$ cat config.mk
export PLATFORM = ihp-sg13g2
export DESIGN_NAME = firebird7_in_gate1_tessent_tdr_data_ctrl
export DESIGN_NICKNAME = d
export VERILOG_FILES = /design/src/rtl/firebird7_in_gate1_tessent_tdr_data_ctrl.sv
export SDC_FILE = /design/constraint.sdc
export NUM_CORES = 1
export LEC_CHECK = 0
export BUFFER_PORTS_ARGS = -buffer_cell sg13g2_buf_2
export CORE_AREA = 18 18 81 84
export CTS_CLUSTER_DIAMETER = 50
export DETAILED_ROUTE_END_ITERATION = 8
export DIE_AREA = 0 0 99 102
export PLACE_DENSITY = 0.59
export SYNTH_ARGS = -nofsm -noshare
export SYNTH_HDL_FRONTEND = slang
export SYNTH_SLANG_ARGS = --single-unit
$ cat constraint.sdc
create_clock -name ijtag_tck -period 2.6 [get_ports ijtag_tck]
set_input_delay 0.26 -clock ijtag_tck [delete_from_list [all_inputs] [get_ports ijtag_tck]]
set_output_delay 0.26 -clock ijtag_tck [all_outputs]
set_load 0.02 [all_outputs]
$ cat src/rtl/firebird7_in_gate1_tessent_tdr_data_ctrl.sv
`default_nettype none
// ============================================================================
//  Module   : firebird7_in_gate1_tessent_tdr_data_ctrl
//  Purpose  : IJTAG TDR driving select/data of the gate1 data mux.
//             Optional macro FIREBIRD7_IN_TDR_ERR_CAPTURE_EN adds an error
//             status bit at the scan-out end of the chain.
//  Revision : 1.0 - initial release
// ============================================================================
module firebird7_in_gate1_tessent_tdr_data_ctrl #(
   parameter int WIDTH        = 3,
   parameter int CNT_W        = 4,
   parameter bit UPDATE_GUARD = 1'b1
) (
   input  logic             ijtag_tck,
   input  logic             ijtag_reset,
   input  logic             ijtag_sel,
   input  logic             ijtag_ce,
   input  logic             ijtag_se,
   input  logic             ijtag_ue,
   input  logic             ijtag_si,
   output logic             ijtag_so,
   input  logic [WIDTH-1:0] functional_data_in,
   output logic             ijtag_select,
   output logic [WIDTH-1:0] ijtag_data_out,
   output logic             shift_len_err
);

`ifdef FIREBIRD7_IN_TDR_ERR_CAPTURE_EN
   localparam int c_OFF = 1;
`else
   localparam int c_OFF = 0;
`endif
   localparam int               c_LEN     = WIDTH + 1 + c_OFF;
   localparam logic [CNT_W-1:0] c_LEN_CNT = CNT_W'(c_LEN);
   localparam logic [CNT_W-1:0] c_CNT_MAX = '1;

   typedef enum logic [1:0] {
      IDLE     = 2'd0,
      CAPTURED = 2'd1,
      SHIFTING = 2'd2
   } state_t;

   state_t             r_state,    w_state_nxt;
   logic [c_LEN-1:0]   r_shift,    w_shift_nxt;
   logic               r_upd_sel,  w_upd_sel_nxt;
   logic [WIDTH-1:0]   r_upd_data, w_upd_data_nxt;
   logic [CNT_W-1:0]   r_cnt,      w_cnt_nxt;
   logic               r_err,      w_err_nxt;
   logic               w_cap, w_shf, w_upd, w_legal;

   // One operation per cycle: capture beats shift beats update.
   assign w_cap   = ijtag_sel & ijtag_ce;
   assign w_shf   = ijtag_sel & ijtag_se & ~ijtag_ce;
   assign w_upd   = ijtag_sel & ijtag_ue & ~ijtag_ce & ~ijtag_se;
   assign w_legal = (r_state == SHIFTING) && (r_cnt == c_LEN_CNT);

   always_comb begin
      w_state_nxt    = r_state;
      w_shift_nxt    = r_shift;
      w_upd_sel_nxt  = r_upd_sel;
      w_upd_data_nxt = r_upd_data;
      w_cnt_nxt      = r_cnt;
      w_err_nxt      = r_err;
      if (w_cap) begin
`ifdef FIREBIRD7_IN_TDR_ERR_CAPTURE_EN
         w_shift_nxt = {r_upd_sel, functional_data_in, r_err};
`else
         w_shift_nxt = {r_upd_sel, functional_data_in};
`endif
         w_cnt_nxt   = '0;
         w_state_nxt = CAPTURED;
      end else if (w_shf) begin
         w_shift_nxt = {ijtag_si, r_shift[c_LEN-1:1]};
         // Saturate so that very long shifts can never alias a legal count.
         if (r_cnt != c_CNT_MAX) begin
            w_cnt_nxt = r_cnt + 1'b1;
         end
         w_state_nxt = SHIFTING;
      end else if (w_upd) begin
         if (w_legal || !UPDATE_GUARD) begin
            w_upd_sel_nxt  = r_shift[c_LEN-1];
            w_upd_data_nxt = r_shift[c_OFF +: WIDTH];
         end else begin
            w_err_nxt = 1'b1;
         end
         w_cnt_nxt   = '0;
         w_state_nxt = IDLE;
      end
   end

   always_ff @(posedge ijtag_tck) begin
      if (ijtag_reset) begin
         r_state    <= IDLE;
         r_shift    <= '0;
         r_upd_sel  <= 1'b0;
         r_upd_data <= '0;
         r_cnt      <= '0;
         r_err      <= 1'b0;
      end else begin
         r_state    <= w_state_nxt;
         r_shift    <= w_shift_nxt;
         r_upd_sel  <= w_upd_sel_nxt;
         r_upd_data <= w_upd_data_nxt;
         r_cnt      <= w_cnt_nxt;
         r_err      <= w_err_nxt;
      end
   end

   assign ijtag_so       = r_shift[0];
   assign ijtag_select   = r_upd_sel;
   assign ijtag_data_out = r_upd_data;
   assign shift_len_err  = r_err;

endmodule
`default_nettype wire

$ cat ihp-sg13g2_excerpts/config.mk
# Excerpt of ihp-sg13g2/config.mk
# The design's config.mk overrides what is set with ?=.
export DONT_USE_CELLS += \
sg13g2_lgcp_1 \
sg13g2_sighold \
sg13g2_slgcp_1 \
sg13g2_dfrbp_2
export IO_PLACER_V ?= Metal2
export IO_PLACER_H ?= Metal3
export CORE_MARGIN ?= 17.5
export PLACE_DENSITY ?= 0.65
export MIN_ROUTING_LAYER    ?= Metal2
export MAX_ROUTING_LAYER    ?= Metal5
$ cat ihp-sg13g2_excerpts/tech.lef
# Excerpt of ihp-sg13g2/lef/sg13g2_tech.lef
LAYER Metal1
  TYPE ROUTING ;
  DIRECTION HORIZONTAL ;
  PITCH 0.42 ;
  WIDTH 0.16 ;
END Metal1
LAYER Metal2
  TYPE ROUTING ;
  DIRECTION VERTICAL ;
  PITCH 0.48 ;
  WIDTH 0.20 ;
END Metal2
LAYER Metal3
  TYPE ROUTING ;
  DIRECTION HORIZONTAL ;
  PITCH 0.42 ;
  WIDTH 0.20 ;
END Metal3
LAYER Metal4
  TYPE ROUTING ;
  DIRECTION VERTICAL ;
  PITCH 0.48 ;
  WIDTH 0.20 ;
END Metal4
LAYER Metal5
  TYPE ROUTING ;
  DIRECTION HORIZONTAL ;
  PITCH 0.42 ;
  WIDTH 0.20 ;
END Metal5
# Excerpt of ihp-sg13g2/lef/sg13g2_stdcell.lef
SITE CoreSite
  CLASS CORE ;
  SIZE 0.48 BY 3.78 ;
END CoreSite
$ cat ihp-sg13g2_excerpts/setRC.tcl
# Excerpt of ihp-sg13g2/setRC.tcl
# Resistance in kohm and capacitance in pF, per um of wire. Final timing uses extracted values instead.
set_layer_rc -layer Metal2 -resistance 2.53519E-03 -capacitance 1.69121E-04
set_layer_rc -layer Metal3 -resistance 1.54329E-03 -capacitance 1.82832E-04
set_layer_rc -layer Metal4 -resistance 6.31424E-04 -capacitance 1.66454E-04
set_layer_rc -layer Metal5 -resistance 6.84051E-04 -capacitance 8.57431E-05
set_wire_rc -signal -resistance 2.07259E-03 -capacitance 1.73072E-04
set_wire_rc -clock -resistance 2.48603E-03 -capacitance 1.44812E-04
$ cat ihp-sg13g2_excerpts/cells.lib
/* Excerpt of the cell library that the flow read, with its values unchanged. It holds, for a
   selection of cell families, the type with the most total area after synthesis (run 1). Some cells
   of the worst setup path after layout (run 1) are included. Some of that path's arcs have their
   delay table, in full. Where several tables fit an arc's edges, the slowest sets its delay; tables
   that set no delay on this path are left out. Other cells, attributes and tables are omitted. */
/* ihp-sg13g2/lib/sg13g2_stdcell_typ_1p20V_25C.lib */
library (sg13g2_stdcell_typ_1p20V_25C) {
  delay_model : table_lookup;
  capacitive_load_unit (1,pf);
  leakage_power_unit : "1pW";
  time_unit : "1ns";
  voltage_unit : "1V";
  input_threshold_pct_fall : 50;
  input_threshold_pct_rise : 50;
  nom_temperature : 25;
  nom_voltage : 1.2;
  output_threshold_pct_fall : 50;
  output_threshold_pct_rise : 50;
  slew_lower_threshold_pct_fall : 20;
  slew_lower_threshold_pct_rise : 20;
  slew_upper_threshold_pct_fall : 80;
  slew_upper_threshold_pct_rise : 80;
  operating_conditions (sg13g2_stdcell_typ_1p20V_25C) {
    process : 1;
    temperature : 25;
    voltage : 1.2;
  }
  lu_table_template (TIMING_DELAY_7x7ds1) {
    variable_1 : input_net_transition;
    variable_2 : total_output_net_capacitance;
  }
  cell (sg13g2_a21oi_1) {
    area : 9.072;
    cell_leakage_power : 114.477;
    pin (Y) {
      direction : "output";
      function : "!((A1*A2)+B1)";
      max_capacitance : 0.3;
    }
    pin (A1) {
      direction : "input";
      capacitance : 0.00301392;
    }
    pin (A2) {
      direction : "input";
      capacitance : 0.00304949;
    }
    pin (B1) {
      direction : "input";
      capacitance : 0.00287829;
    }
  }
  cell (sg13g2_dfrbpq_1) {
    area : 48.9888;
    cell_leakage_power : 510.516;
    pin (Q) {
      direction : "output";
      function : "IQ";
      max_capacitance : 0.3;
      timing () {
        related_pin : "CLK";
        timing_sense : non_unate;
        timing_type : rising_edge;
        cell_rise (TIMING_DELAY_7x7ds1) {
          index_1 ("0.0186, 0.0966, 0.174, 0.3294, 0.6408, 1.263, 2.5074");
          index_2 ("0.001, 0.0234, 0.039, 0.0648, 0.108, 0.18, 0.3");
          values ( \
            "0.156312, 0.221556, 0.264872, 0.336742, 0.456284, 0.655461, 0.98727", \
            "0.193883, 0.259702, 0.303134, 0.374646, 0.494267, 0.693571, 1.02603", \
            "0.219552, 0.28525, 0.328671, 0.400172, 0.519756, 0.718981, 1.05283", \
            "0.258003, 0.323679, 0.367198, 0.438686, 0.558207, 0.75734, 1.0894", \
            "0.313349, 0.378983, 0.422406, 0.494019, 0.613563, 0.812697, 1.14462", \
            "0.389671, 0.455303, 0.498808, 0.570266, 0.689911, 0.889149, 1.22102", \
            "0.492522, 0.55849, 0.601935, 0.673454, 0.793027, 0.992345, 1.32417" \
          );
        }
      }
    }
    pin (CLK) {
      direction : "input";
      capacitance : 0.00276968;
    }
    pin (D) {
      direction : "input";
      capacitance : 0.00141962;
    }
    pin (RESET_B) {
      direction : "input";
      capacitance : 0.00508666;
    }
    ff (IQ,IQN) {
      clear : "RESET_B'";
      clocked_on : "CLK";
      next_state : "D";
    }
  }
  cell (sg13g2_mux2_1) {
    area : 18.144;
    cell_leakage_power : 246.339;
    pin (X) {
      direction : "output";
      function : "(!S*A0)+(S*A1)";
      max_capacitance : 0.3;
      timing () {
        related_pin : "S";
        timing_sense : negative_unate;
        timing_type : combinational;
        when : "(A0 * !A1)";
        cell_fall (TIMING_DELAY_7x7ds1) {
          index_1 ("0.0186, 0.0966, 0.174, 0.3294, 0.6408, 1.263, 2.5074");
          index_2 ("0.001, 0.0234, 0.039, 0.0648, 0.108, 0.18, 0.3");
          values ( \
            "0.138607, 0.204684, 0.240811, 0.299048, 0.395457, 0.555442, 0.821987", \
            "0.171992, 0.237997, 0.274246, 0.332492, 0.428918, 0.58914, 0.855724", \
            "0.193266, 0.259153, 0.295551, 0.353757, 0.450214, 0.610351, 0.876965", \
            "0.223782, 0.289763, 0.326061, 0.384371, 0.480781, 0.640974, 0.90745", \
            "0.268417, 0.334422, 0.370815, 0.429111, 0.525507, 0.685743, 0.952196", \
            "0.330238, 0.396961, 0.433315, 0.491585, 0.588106, 0.748273, 1.01484", \
            "0.412935, 0.481315, 0.517845, 0.576458, 0.672935, 0.833431, 1.0999" \
          );
        }
      }
    }
    pin (A0) {
      direction : "input";
      capacitance : 0.00278055;
    }
    pin (A1) {
      direction : "input";
      capacitance : 0.00288461;
    }
    pin (S) {
      direction : "input";
      capacitance : 0.00505031;
    }
  }
  cell (sg13g2_nor2_2) {
    area : 10.8864;
    pin (Y) {
      direction : "output";
      function : "!(A+B)";
      max_capacitance : 0.3;
      timing () {
        related_pin : "B";
        timing_sense : negative_unate;
        timing_type : combinational;
        cell_rise (TIMING_DELAY_7x7ds1) {
          index_1 ("0.0186, 0.0966, 0.174, 0.3294, 0.6408, 1.263, 2.5074");
          index_2 ("0.001, 0.0234, 0.039, 0.0648, 0.108, 0.18, 0.3");
          values ( \
            "0.0310609, 0.0993172, 0.144975, 0.219761, 0.344584, 0.552478, 0.899323", \
            "0.0515849, 0.133242, 0.179925, 0.255235, 0.380412, 0.588677, 0.935714", \
            "0.062146, 0.161613, 0.212425, 0.289809, 0.415365, 0.623506, 0.970105", \
            "0.0767924, 0.204997, 0.266687, 0.354271, 0.486423, 0.696637, 1.04305", \
            "0.0960221, 0.26652, 0.346924, 0.456857, 0.612191, 0.839146, 1.19266", \
            "0.121341, 0.34647, 0.454533, 0.599503, 0.797765, 1.07213, 1.46405", \
            "0.153764, 0.45101, 0.594452, 0.790402, 1.05603, 1.41106, 1.90204" \
          );
        }
      }
    }
    pin (A) {
      direction : "input";
      capacitance : 0.00580332;
    }
    pin (B) {
      direction : "input";
      capacitance : 0.00560432;
    }
  }
  cell (sg13g2_nor2b_1) {
    area : 9.072;
    cell_leakage_power : 130.258;
    pin (Y) {
      direction : "output";
      function : "!(A+!B_N)";
      max_capacitance : 0.3;
    }
    pin (A) {
      direction : "input";
      capacitance : 0.00292348;
    }
    pin (B_N) {
      direction : "input";
      capacitance : 0.00226593;
    }
  }
  cell (sg13g2_o21ai_1) {
    area : 9.072;
    cell_leakage_power : 126.64;
    pin (Y) {
      direction : "output";
      function : "!((A1+A2)*B1)";
      max_capacitance : 0.3;
    }
    pin (A1) {
      direction : "input";
      capacitance : 0.00337155;
    }
    pin (A2) {
      direction : "input";
      capacitance : 0.0033406;
    }
    pin (B1) {
      direction : "input";
      capacitance : 0.00320963;
    }
  }
}
---- Word level (Yosys, flattened, before mapping) ----
Index checks and enable logic that the tools add are counted.
storage, ports and cells
  word-level logic and storage cells ...... 39
  register bits ........................... 15
  input port bits ......................... 10
cells by class
  add/subtract/negate cells ............... 1
  muxes and demuxes ....................... 8
  reductions and logical operators ........ 8
  bitwise logic cells ..................... 11
  equal/unequal tests ..................... 4
operators with widths
  kind                                                                     number
  4-bit 2-to-1 mux                                                         5
  4-bit AND reduction                                                      2
  1-bit AND                                                                6
  1-bit inverter                                                           5
  4-bit by 1-bit adder with 4-bit output, second input constant            1
  4-bit by 3-bit == test with 1-bit output, second input constant          1
  2-bit 2-to-1 mux                                                         2
  4-bit inequality test, second input constant                             1
  2-bit nonzero test                                                       2
  3-bit nonzero test                                                       1
  2-bit == test, second input constant                                     1
  2-bit by 1-bit inequality test with 1-bit output, second input constant  1
  2-bit AND reduction                                                      1
  2-bit OR reduction                                                       1
  1-bit logical AND                                                        1
  1-bit 2-to-1 mux                                                         1

---- Logic depth before layout (Yosys ltp) ----
Gate-level depths: netlist (run 1).
  word-level depth ........................ 6
  mapped depth ............................ 5
  depth with buffers taken out ............ 4

---- Least setup slack after synthesis (run 1) ----
Ideal clock, no wire load.
  kind .................................... input -> register
  start point ............................. input port ijtag_sel
  end point ............................... register r_upd_data[0] (netlist: ijtag_data_out[0])
  arrival ................................. 0.757 ns
  path buffers ............................ 0
  slack ................................... 1.722 ns
  cell stages on the path ................. 4
  cells stage by stage .................... nor2b_1 > nand2_2 > nor2_2 > mux2_1
on the way
  word-level cells in the longest chain between the ends .. 4
  elaborated cells between the ends (all ways) .. 9
  classes of those cells .................. bitwise: 8; reduce/logical: 1
ends and longest elaborated chain
  what                                              RTL line  source
  start, declared                                   16        input logic ijtag_sel,
  1-bit AND, on equally long branches (2 in a row)  54, 53
  1-bit AND or 1-bit inverter (tied branches)       n/a
  4-bit AND reduction (no source line) (*)          n/a
  end signal, assigned                              103       r_upd_data <= w_upd_data_nxt;
  end, declared                                     46        logic [WIDTH-1:0] r_upd_data, w_upd_data_nxt;
Every way passes the cells marked *; elsewhere a longest branch is shown, timed or not.
A chain may end at the register's enable or synchronous reset.

---- Worst setup path after layout (run 1) ----
  start point ............................. register r_state[1]
  end point ............................... register r_upd_sel (netlist: ijtag_select)
on the way
  word-level cells in the longest chain between the ends .. 3
ends and longest elaborated chain
  what                                  RTL line  source
  start, declared                       43        state_t r_state, w_state_nxt;
  start signal, assigned                100       r_state <= w_state_nxt;
  2-bit == test                         55        assign w_legal = (r_state == SHIFTING) && (r_cnt == c_LEN_CNT);
  1-bit logical AND                     55
  4-bit AND reduction (no source line)  n/a
  end signal, assigned                  102       r_upd_sel <= w_upd_sel_nxt;
  end, declared                         45        logic r_upd_sel, w_upd_sel_nxt;
No other way between the ends.

---- Cells and area after synthesis (run 1), for the excerpt's cell types ----
cells by type
  cell type                      number  area of all instances (um^2)
  dfrbpq_1                       15      734.8
  nor2b_1                        13      117.9
  a21oi_1                        11      99.8
  mux2_1                         4       72.6
  o21ai_1                        7       63.5
  nor2_2                         1       10.9
  types not in the excerpt (17)  36      328.2
  all cells                      87      1427.7

---- Worst setup path after layout (run 1), arc by arc ----
With extracted wires. A load is pins plus wire; the timer also models wire resistance, so a delay can differ from the table's value at that load.
start of the path
  kind .................................... register -> register
  clock arrival at the launching flip-flop .. 0.1829 ns
arc by arc
  cell type  arc       edges         wire delay to the input (ns)  slew at the input (ns)  output load (pF)  arc delay (ns)  arrival at the output (ns)
  dfrbpq_1   CLK -> Q  rise -> rise  0.0000                        0.0488                  0.0069            0.1882          0.3710
  nor2b_2    B_N -> Y  rise -> rise  0.0000                        0.0385                  0.0046            0.0987          0.4698
  nand4_1    D -> Y    rise -> fall  0.0000                        0.0481                  0.0120            0.1802          0.6501
  nor2_2     B -> Y    fall -> rise  0.0001                        0.1657                  0.0258            0.1660          0.8162
  mux2_1     S -> X    rise -> fall  0.0004                        0.1392                  0.0035            0.1911          1.0077
end of the path
  arrival ................................. 1.0077 ns
  data required time ...................... 2.6669 ns
  slack ................................... 1.6591 ns

==> results of run 1 <==
## cells by family (layout without fill, tap and decap cells)
group / after synthesis / in the layout / share of synthesized area [%]
multiplexers: 4 / 4 / 5.083
AND/OR/NAND/NOR: 37 / 37 / 22.87
AO/OA/AOI/OAI: 24 / 24 / 16.13
buffers and inverters: 6 / 25 / 3.940
other: 1 / 15 / 0.5083
flip-flops: 15 / 15 / 51.47
## routing by layer
metal | share of wire [%] | track usage (%)
Metal5 | 0 | 0
Metal4 | 0.96 | 0
Metal3 | 43 | 5.500
Metal2 | 56 | 8.839
## worst min-delay path, cell delays in order
cell and delay, ps:
buf_2 60, a22oi_1 60, a21oi_1 70
## through the flow
step	cell area, um^2	std cells	setup slack, ps	power, uW
5_1_grt	1686	120	1572	454.9
4_1_cts	1686	120	1651	439.7
3_5_place_dp	1635	114	1555	350.3
6_report	1686	120	1659	437.2
3_3_place_gp	1635	114	1574	350.0
2_1_floorplan	1530	101	1722	341.2
## power by group
group	switching [uW]	internal [uW]	total [uW]
Sequential	2.17	317	319
Combinational	15.7	11.2	26.9
Clock	51.9	39.1	91.1
Total	69.7	367	437
## synthesized netlist by cell type
cell type  number
o21ai_1         7
buf_4           2
a22oi_1         5
nor2_2          1
buf_1           1
dfrbpq_1       15
nor2b_1        13
a21oi_1        11
nand3_1         1
tiehi           1
nand3b_1        1
nand2_2         1
a21o_1          1
mux2_1          4
nand2_1         6
inv_1           2
buf_2           1
nor2_1          6
nand4_1         1
nor2b_2         1
and2_1          2
nand2b_1        2
or2_1           2
## worst paths after layout
| path | depth (start not counted) | slack [ps] | start | endpoint |
|---|---|---|---|---|
| worst min-delay path | 3 | 290 | ijtag_si | r_shift[3] |
| worst max register to register | 4 | 1660 | r_state[1] | ijtag_select |
| worst min register to register | 2 | 300 | shift_len_err | shift_len_err |
| worst max-delay path | 4 | 1660 | r_state[1] | ijtag_select |
## final cells by class
class | instances | area (um^2) | share of cell area, %
Sequential cell | 15 | 734.8 | 43.60
Multi-Input combinational cell | 65 | 629.6 | 37.35
Timing Repair Buffer | 17 | 150.6 | 8.934
Tie cell | 15 | 108.9 | 6.459
Clock buffer | 5 | 45.36 | 2.691
Inverter | 2 | 10.89 | 0.6459
Clock inverter | 1 | 5.443 | 0.3229
## state kept, by name, indices dropped and copies added (netlist names)
name and count:
ijtag_data_out 3, shift_len_err 1, r_shift 4, ijtag_select 1, r_cnt 4, r_state 2
==> summary.md, run 1 <==
| Metric | Value |
|---|---|
| Crit path max-delay cell type | dfrbpq_1 |
| Top cell type's share of synthesized area | between 50% and 60% |
| Count of final max-slew check failures | 0 |
| HP Class | primary input to flip-flop |
| Max-fanout violation count | 0 |
| Maxcap violations | 0 |
| CTS max path bufs | 2 |
| Metal3 Wirelength | roughly 1000 um |
| CTS tree | done |
| Top post-synthesis cells by area | dfrbpq_1 51%, nor2b_1 8.3%, a21oi_1 7.0% |
| # diodes | 0 |
| Post-Route WL | roughly 2300 um |
| GP Congestion | 0.4355 |
| Delay-heaviest family, CP | simple AND/OR/NAND/NOR gates |
| Die X-Extent | 99 um |
| Sequential share of the synthesized area | approximately half |
| # IOs | 16 |
| CTS Hold Buffers Added | 0 |
| Commonest cells after routing, fill and taps aside | 20 x buf_2, 15 x dfrbpq_1, 15 x tiehi, 13 x nor2b_1, 11 x a21oi_1 |
| Setup_tns | 0 ps |
| Total GRT Usage | under 10% |
| Crit path buffers/inverters | 0 |
| Row count | 17 |
| Die area | 10100 um^2 |
| Fin util | a little over two fifths |
| Required @ worst endpoint | roughly 2700 ps |
| Fraction of layout instances using a drive strength above 1 | about a fifth |
| Setup Fix Bufs, Post-CTS | 0 |
| Status | finished clean |
| Tcrit/Tclk final | a little over a third |
| Distinct cells, synth | 23 |
| Commonest non-fill, non-tap cell in the layout | buf_2 |
| Crit path arrival time | 1010 ps |
| P_leak | ~0.15 uW |
| Reg clk slew, reported paths | 50 ps |
| Max transition margin | around nine tenths |
| Period minus WS final | around 940 ps |
| Clk sinks | 15 |
| P&R area growth vs syn | 18.04% |
| IO buf count | 15 |
| Critical Path Fanout Max | 4 |
| Final HPWL DP | 1807 um |
| Initial antenna violation count | 0 |
| WL per Instance | between 15 and 20 um |
| Critical Path, Cell by Cell | nor2b_2 > nand4_1 > nor2_2 > mux2_1 |
| Cell count after synthesis | 87 |
| Setup Viol. Count Final | 0 |
| DRT iter0 DRCs | 35 |
| Worst hold margin | between 200 and 300 ps |
| Worst setup path category | flip-flop to flip-flop |
| Mapped cell area | between 1000 and 1500 um^2 |
| Power Dens Cells | ~260 nW/um^2 |
| # fillers | roughly 270 |
| Unrepaired setup endpoints after global routing | no |
| Final hold violation count | 0 |
| Worst Skew | about 4.9 ps |
| Post-route ant nets | 0 |
| Yosys warnings | 1 |
| Routed wl Metal4 | 22 um |
| Worst Tran Pin Value | 241.0 ps |
| Maximum vdd drop | between 2000 and 2500 uV |
| Vias | between 600 and 700 |
| # DRC | 0 |
| Max frequency | 1063 MHz |
| Synthesized area per cell | 16.41 um^2 |
| Core Area | ~4000 um^2 |
| Worst Setup End Kind | flip-flop |
| Via/cell ratio | ~5.2 |
| Latest clock arrival within the worst-skew pair | between 150 and 200 ps |
| Clock Root Buffer | buf_2 |
| Synth area leader | dfrbpq_1 |
| Drt pass-1 iters | 4 |
| Die H | a little over 100 um |
| Critical Path Start Type | flip-flop |
| Crit-path max cell delay | 190 ps |
| GRT overflow | 0 |
| Wl on Metal2 | ~1300 um |
| TritonCTS Buffers | 5 |
| Starting Density | roughly 36% |
| Post-CTS sizing | 0 |
| Synth Register Bits | 15 |
| Layout net count | 131 |
| Tap cells | 0 |
| First-pass GRT wire length | 3693 um |
| Largest net degree at the start of global routing | 8 |
| H-tree levels | 2 |
| Number of global-route vias before repair | approximately 670 |
(Power assumes the default switching activity.)
==> inputs of run 2 (changes only) <==
clock period = 1 ns   (was 2.6 ns; I/O delays follow)
==> run 2 against run 1 <==
Against the previous run: combinational power rose to 2.7 times the previous value; non-clock buffer count increased by 1; routed wire length up 13%; via count rose by 1.6%; register-to-register slack got worse by 1600 ps; highest routed layer unchanged.
==> summary.md, run 2 (same netlist as run 1, synthesis figures left out) <==
| Metric | Value |
|---|---|
| Critical Path, Cell by Cell | nor2_1 > nand4_1 > nor2_2 > mux2_1 |
| GRT overflow | 0 |
| Die area | around 10000 um^2 |
| WL per Instance | around 21 um |
| Number of global-route vias before repair | 690 |
| IO buf count | 15 |
| Period minus WS final | just over 900 ps |
| Power Dens Cells | approximately 670 nW/um^2 |
| Crit path buffers/inverters | 0 |
| Max-fanout violation count | 0 |
| Latest clock arrival within the worst-skew pair | ~180 ps |
| P_leak | about 0.15 uW |
| Layout net count | 132 |
| H-tree levels | 2 |
| Vias | ~640 |
| # IOs | 16 |
| Max transition margin | 90.21% |
| Commonest non-fill, non-tap cell in the layout | buf_2 |
| CTS Hold Buffers Added | 0 |
| Crit path max-delay cell type | dfrbpq_1 |
| CTS max path bufs | 2 |
| Final HPWL DP | roughly 2000 um |
| DP Area | 1642 um^2 |
| Worst setup path category | flip-flop to flip-flop |
| Die H | ~100 um |
| CTS tree | done |
| Final hold violation count | 0 |
| Crit path arrival time | about 980 ps |
| Critical Path Start Type | flip-flop |
| Largest net degree at the start of global routing | 8 |
| DRT iter0 DRCs | 52 |
| Post-CTS sizing | 0 |
| # DRC | 0 |
| Post-route ant nets | 0 |
| Crit-path max cell delay | approximately 210 ps |
| Drt pass-1 iters | 4 |
| Unrepaired setup endpoints after global routing | no |
| GP Congestion | between 0.4 and 0.5 |
| Required @ worst endpoint | 1070 ps |
| First-pass GRT wire length | around 4200 um |
| HP Class | primary input to flip-flop |
| Worst Tran Pin Value | roughly 250 ps |
| Setup_tns | 0 ps |
| Worst hold margin | slightly above 90 ps |
| Count of final max-slew check failures | 0 |
| Post-Route WL | approximately 2600 um |
| Maximum vdd drop | approximately 2000 uV |
| Setup Viol. Count Final | 0 |
| Post-route cell area | ~1700 um^2 |
| # fillers | around 250 |
| Max frequency | 1092 MHz |
| Tap cells | 0 |
| Commonest cells after routing, fill and taps aside | 20 x buf_2, 15 x dfrbpq_1, 15 x tiehi, 13 x nor2b_1, 11 x a21oi_1 |
| Total GRT Usage | ~4.1% |
| Fraction of layout instances using a drive strength above 1 | between 10% and 20% |
| Clk sinks | 15 |
| Via/cell ratio | approximately 5.3 |
| Delay-heaviest family, CP | simple AND/OR/NAND/NOR gates |
| Initial antenna violation count | 0 |
| Core Area | around 4000 um^2 |
| P&R area growth vs syn | 18.55% |
| # diodes | 0 |
| Clock Root Buffer | buf_2 |
| Total power | 1142 uW |
| Tcrit/Tclk final | a little over 90% |
| Worst Skew | roughly 4.3 ps |
| Starting Density | ~36% |
| Status | finished clean |
| Setup Fix Bufs, Post-CTS | 0 |
| Maxcap violations | 0 |
| TritonCTS Buffers | 5 |
| Reg clk slew, reported paths | around 50 ps |
| Critical Path Fanout Max | 4 |
| Worst Setup End Kind | flip-flop |
| Row count | 17 |
| Die X-Extent | 99 um |
==> run 2: final timing paths <==
path	start	endpoint	slack, ps	cells past startpoint
min	ijtag_reset	r_state[1]	90	2
max	r_cnt[3]	ijtag_data_out[2]	80	4
min reg2reg	shift_len_err	shift_len_err	290	2
max reg2reg	r_cnt[3]	ijtag_data_out[2]	80	4
==> run 2: cell type report <==
class                      instances  area (um^2)  share of cell area, %
clock inverter                     1        5.443                 0.3215
tie                               15        108.9                  6.431
clock buffer                       5        45.36                  2.680
timing repair buffer              18        157.9                  9.325
sequential                        15        734.8                  43.41
inverter                           2        10.89                 0.6431
multi-input combinational         65        629.6                  37.19
==> run 2: stage by stage <==
stage | cells | worst slack [ps] | util [%]
2_1_floorplan | 101 | 162.7 | -
5_1_grt | 121 | 1.650 | 42.22
3_3_place_gp | 115 | 106.0 | 40.95
6_report | 121 | 83.89 | 42.22
3_5_place_dp | 115 | 94.63 | 40.95
4_1_cts | 121 | 64.22 | 42.22
==> run 2: per-layer routing <==
metal,vias up,wire length (um),GRT usage [%]
Metal3,13,962,5.537
Metal5,-,0,0
Metal4,0,56,0
Metal1,359,-,-
Metal2,267,1559,11.28
==> run 2: worst register-to-register path, stage delays in order, from the launching register on <==
cell and delay (ps):
dfrbpq_1 210, nor2_1 80, nand4_1 170, nor2_2 160, mux2_1 190
==> run 2: power by group <==
part / internal [uW] / total, uW / switching, uW
Clock: 102 / 241 / 139
Sequential: 824 / 830 / 5.76
Combinational: 29.2 / 72.0 / 42.8
==> inputs of run 3 (changes only) <==
PLACE_DENSITY = not set   (was 0.59)
==> run 3 against run 2 <==
Against the previous run: maximum frequency grew 1.4%; cell count grew 0.83%; non-clock buffer count grew 1; via count grew 2.2%; combinational power shrank 0.8%; worst hold slack lost 11 ps; clock power shrank 2%; first-iteration DRC count shrank 23%; critical path depth is the same; sequential cell count is the same; core utilization grew 0.18 points; sequential power is essentially flat; critical path type unchanged; largest cell class unchanged; largest power group unchanged.
==> summary.md, run 3 (same netlist as run 1, synthesis figures left out) <==
| Metric | Value |
|---|---|
| Clk sinks | 15 |
| Drt pass-1 iters | 4 |
| GRT overflow | 0 |
| # fillers | roughly 250 |
| Crit path max-delay cell type | dfrbpq_1 |
| HP Class | primary input to flip-flop |
| R2r setup slk | 100 ps |
| Register area | 734.8 um^2 |
| Largest net degree at the start of global routing | 8 |
| Row count | 17 |
| Maxcap violations | 0 |
| Unrepaired setup endpoints after global routing | no |
| Setup_tns | 0 ps |
| Post-Route WL | between 2000 and 2500 um |
| WL per Instance | between 15 and 20 um |
| P&R area growth vs syn | 19.06% |
| IO buf count | 15 |
| CTS max path bufs | 2 |
| Period minus WS final | around 900 ps |
| TritonCTS Buffers | 5 |
| Fin util | a little over two fifths |
| Die X-Extent | 99 um |
| Total GRT Usage | under 10% |
| Power Dens Cells | 668.4 nW/um^2 |
| Core Area | 4010 um^2 |
| Max transition margin | around nine tenths |
| Initial antenna violation count | 0 |
| Layout net count | ~130 |
| DRT iter0 DRCs | 40 |
| Commonest non-fill, non-tap cell in the layout | buf_2 |
| # IOs | 16 |
| Critical Path, Cell by Cell | inv_1 > nand4_1 > nor2_2 > mux2_1 |
| First-pass GRT wire length | between 3000 and 4000 um |
| Starting Density | 35.61% |
| Latest clock arrival within the worst-skew pair | 180 ps |
| Crit path arrival time | around 960 ps |
| Maximum vdd drop | roughly 5800 uV |
| # diodes | 0 |
| Post-CTS sizing | 0 |
| # DRC | 0 |
| Critical Path Start Type | flip-flop |
| Max frequency | ~1100 MHz |
| Fraction of layout instances using a drive strength above 1 | a little under a fifth |
| P_leak | 0.1499 uW |
| Status | finished clean |
| Die area | about 10000 um^2 |
| Final hold violation count | 0 |
| Number of global-route vias before repair | 670 |
| Footprint of the multi-input gates | 629.6 um^2 |
| Count of final max-slew check failures | 0 |
| GP Congestion | roughly 0.51 |
| Tap cells | 0 |
| Required @ worst endpoint | 1060 ps |
| Via/cell ratio | 5.352 |
| Die H | 102 um |
| Tcrit/Tclk final | around nine tenths |
| Setup Viol. Count Final | 0 |
| Reg clk slew, reported paths | ~50 ps |
| Commonest cells after routing, fill and taps aside | 20 x buf_2, 15 x dfrbpq_1, 15 x tiehi, 13 x nor2b_1, 11 x a21oi_1 |
| Worst setup path category | flip-flop to flip-flop |
| Crit-path max cell delay | 210 ps |
| Vias | 653 |
| Worst Tran Pin Value | between 200 and 250 ps |
| H-tree levels | 2 |
| Max-fanout violation count | 0 |
| Critical Path Fanout Max | 5 |
| Worst Setup End Kind | flip-flop |
| Post-route ant nets | 0 |
| CTS tree | done |
| Clock Root Buffer | buf_2 |
| Worst Skew | a little over 6 ps |
run 3: layout make-up:
class / instances / share of cell area (%)
Clock buffer: 5 / 2.668
Clock inverter: 1 / 0.3202
Inverter: 2 / 0.6403
Multi-Input combinational cell: 65 / 37.03
Sequential cell: 15 / 43.22
Tie cell: 15 / 6.403
Timing Repair Buffer: 19 / 9.712
run 3: path summary, 6_finish.rpt:
path                 startpoint                 to  cells past startpoint
setup / recovery       r_cnt[1]  ijtag_data_out[2]                      4
hold / removal      ijtag_reset      shift_len_err                      2
setup reg to reg       r_cnt[1]  ijtag_data_out[2]                      4
hold reg to reg   shift_len_err      shift_len_err                      2
run 3: worst max-delay path, delay by kind of cell (launching register included):
family	cells	cell delay, ps
buf+inv	1	70
simple gates	2	330
flops	1	210
mux	1	180
run 3: repair_timing:
item / CTS / global route
setup buffers: 0 / 0
endpoints found under the setup margin: 0 / 2
hold buffers: 0 / 0
run 3: power breakdown:
group	switching, uW	internal [uW]	total, uW
Sequential	5.48	824	829
Combinational	41.7	29.7	71.4
Clock	134	102	236
Total	181	955	1140
run 3: routing by layer:
layer	global-route usage [%]	part of all wire [%]	routed length, um
Metal4	0	1.6	38
Metal2	8.980	53	1233
Metal5	0	0	0
Metal3	5.537	45	1054
run 3: through the flow:
step	instances	total power, uW	hold slack (ps)	worst slack (ps)	cell area [um^2]
floorplan	101	887.2	235.5	162.7	1530
global route	122	1176	72.81	3.100	1700
detailed placement	116	912.3	270.9	103.0	1649
CTS	122	1146	76.90	90.31	1700
global placement	116	911.1	265.0	119.4	1649
finish	122	1136	80.17	96.42	1700
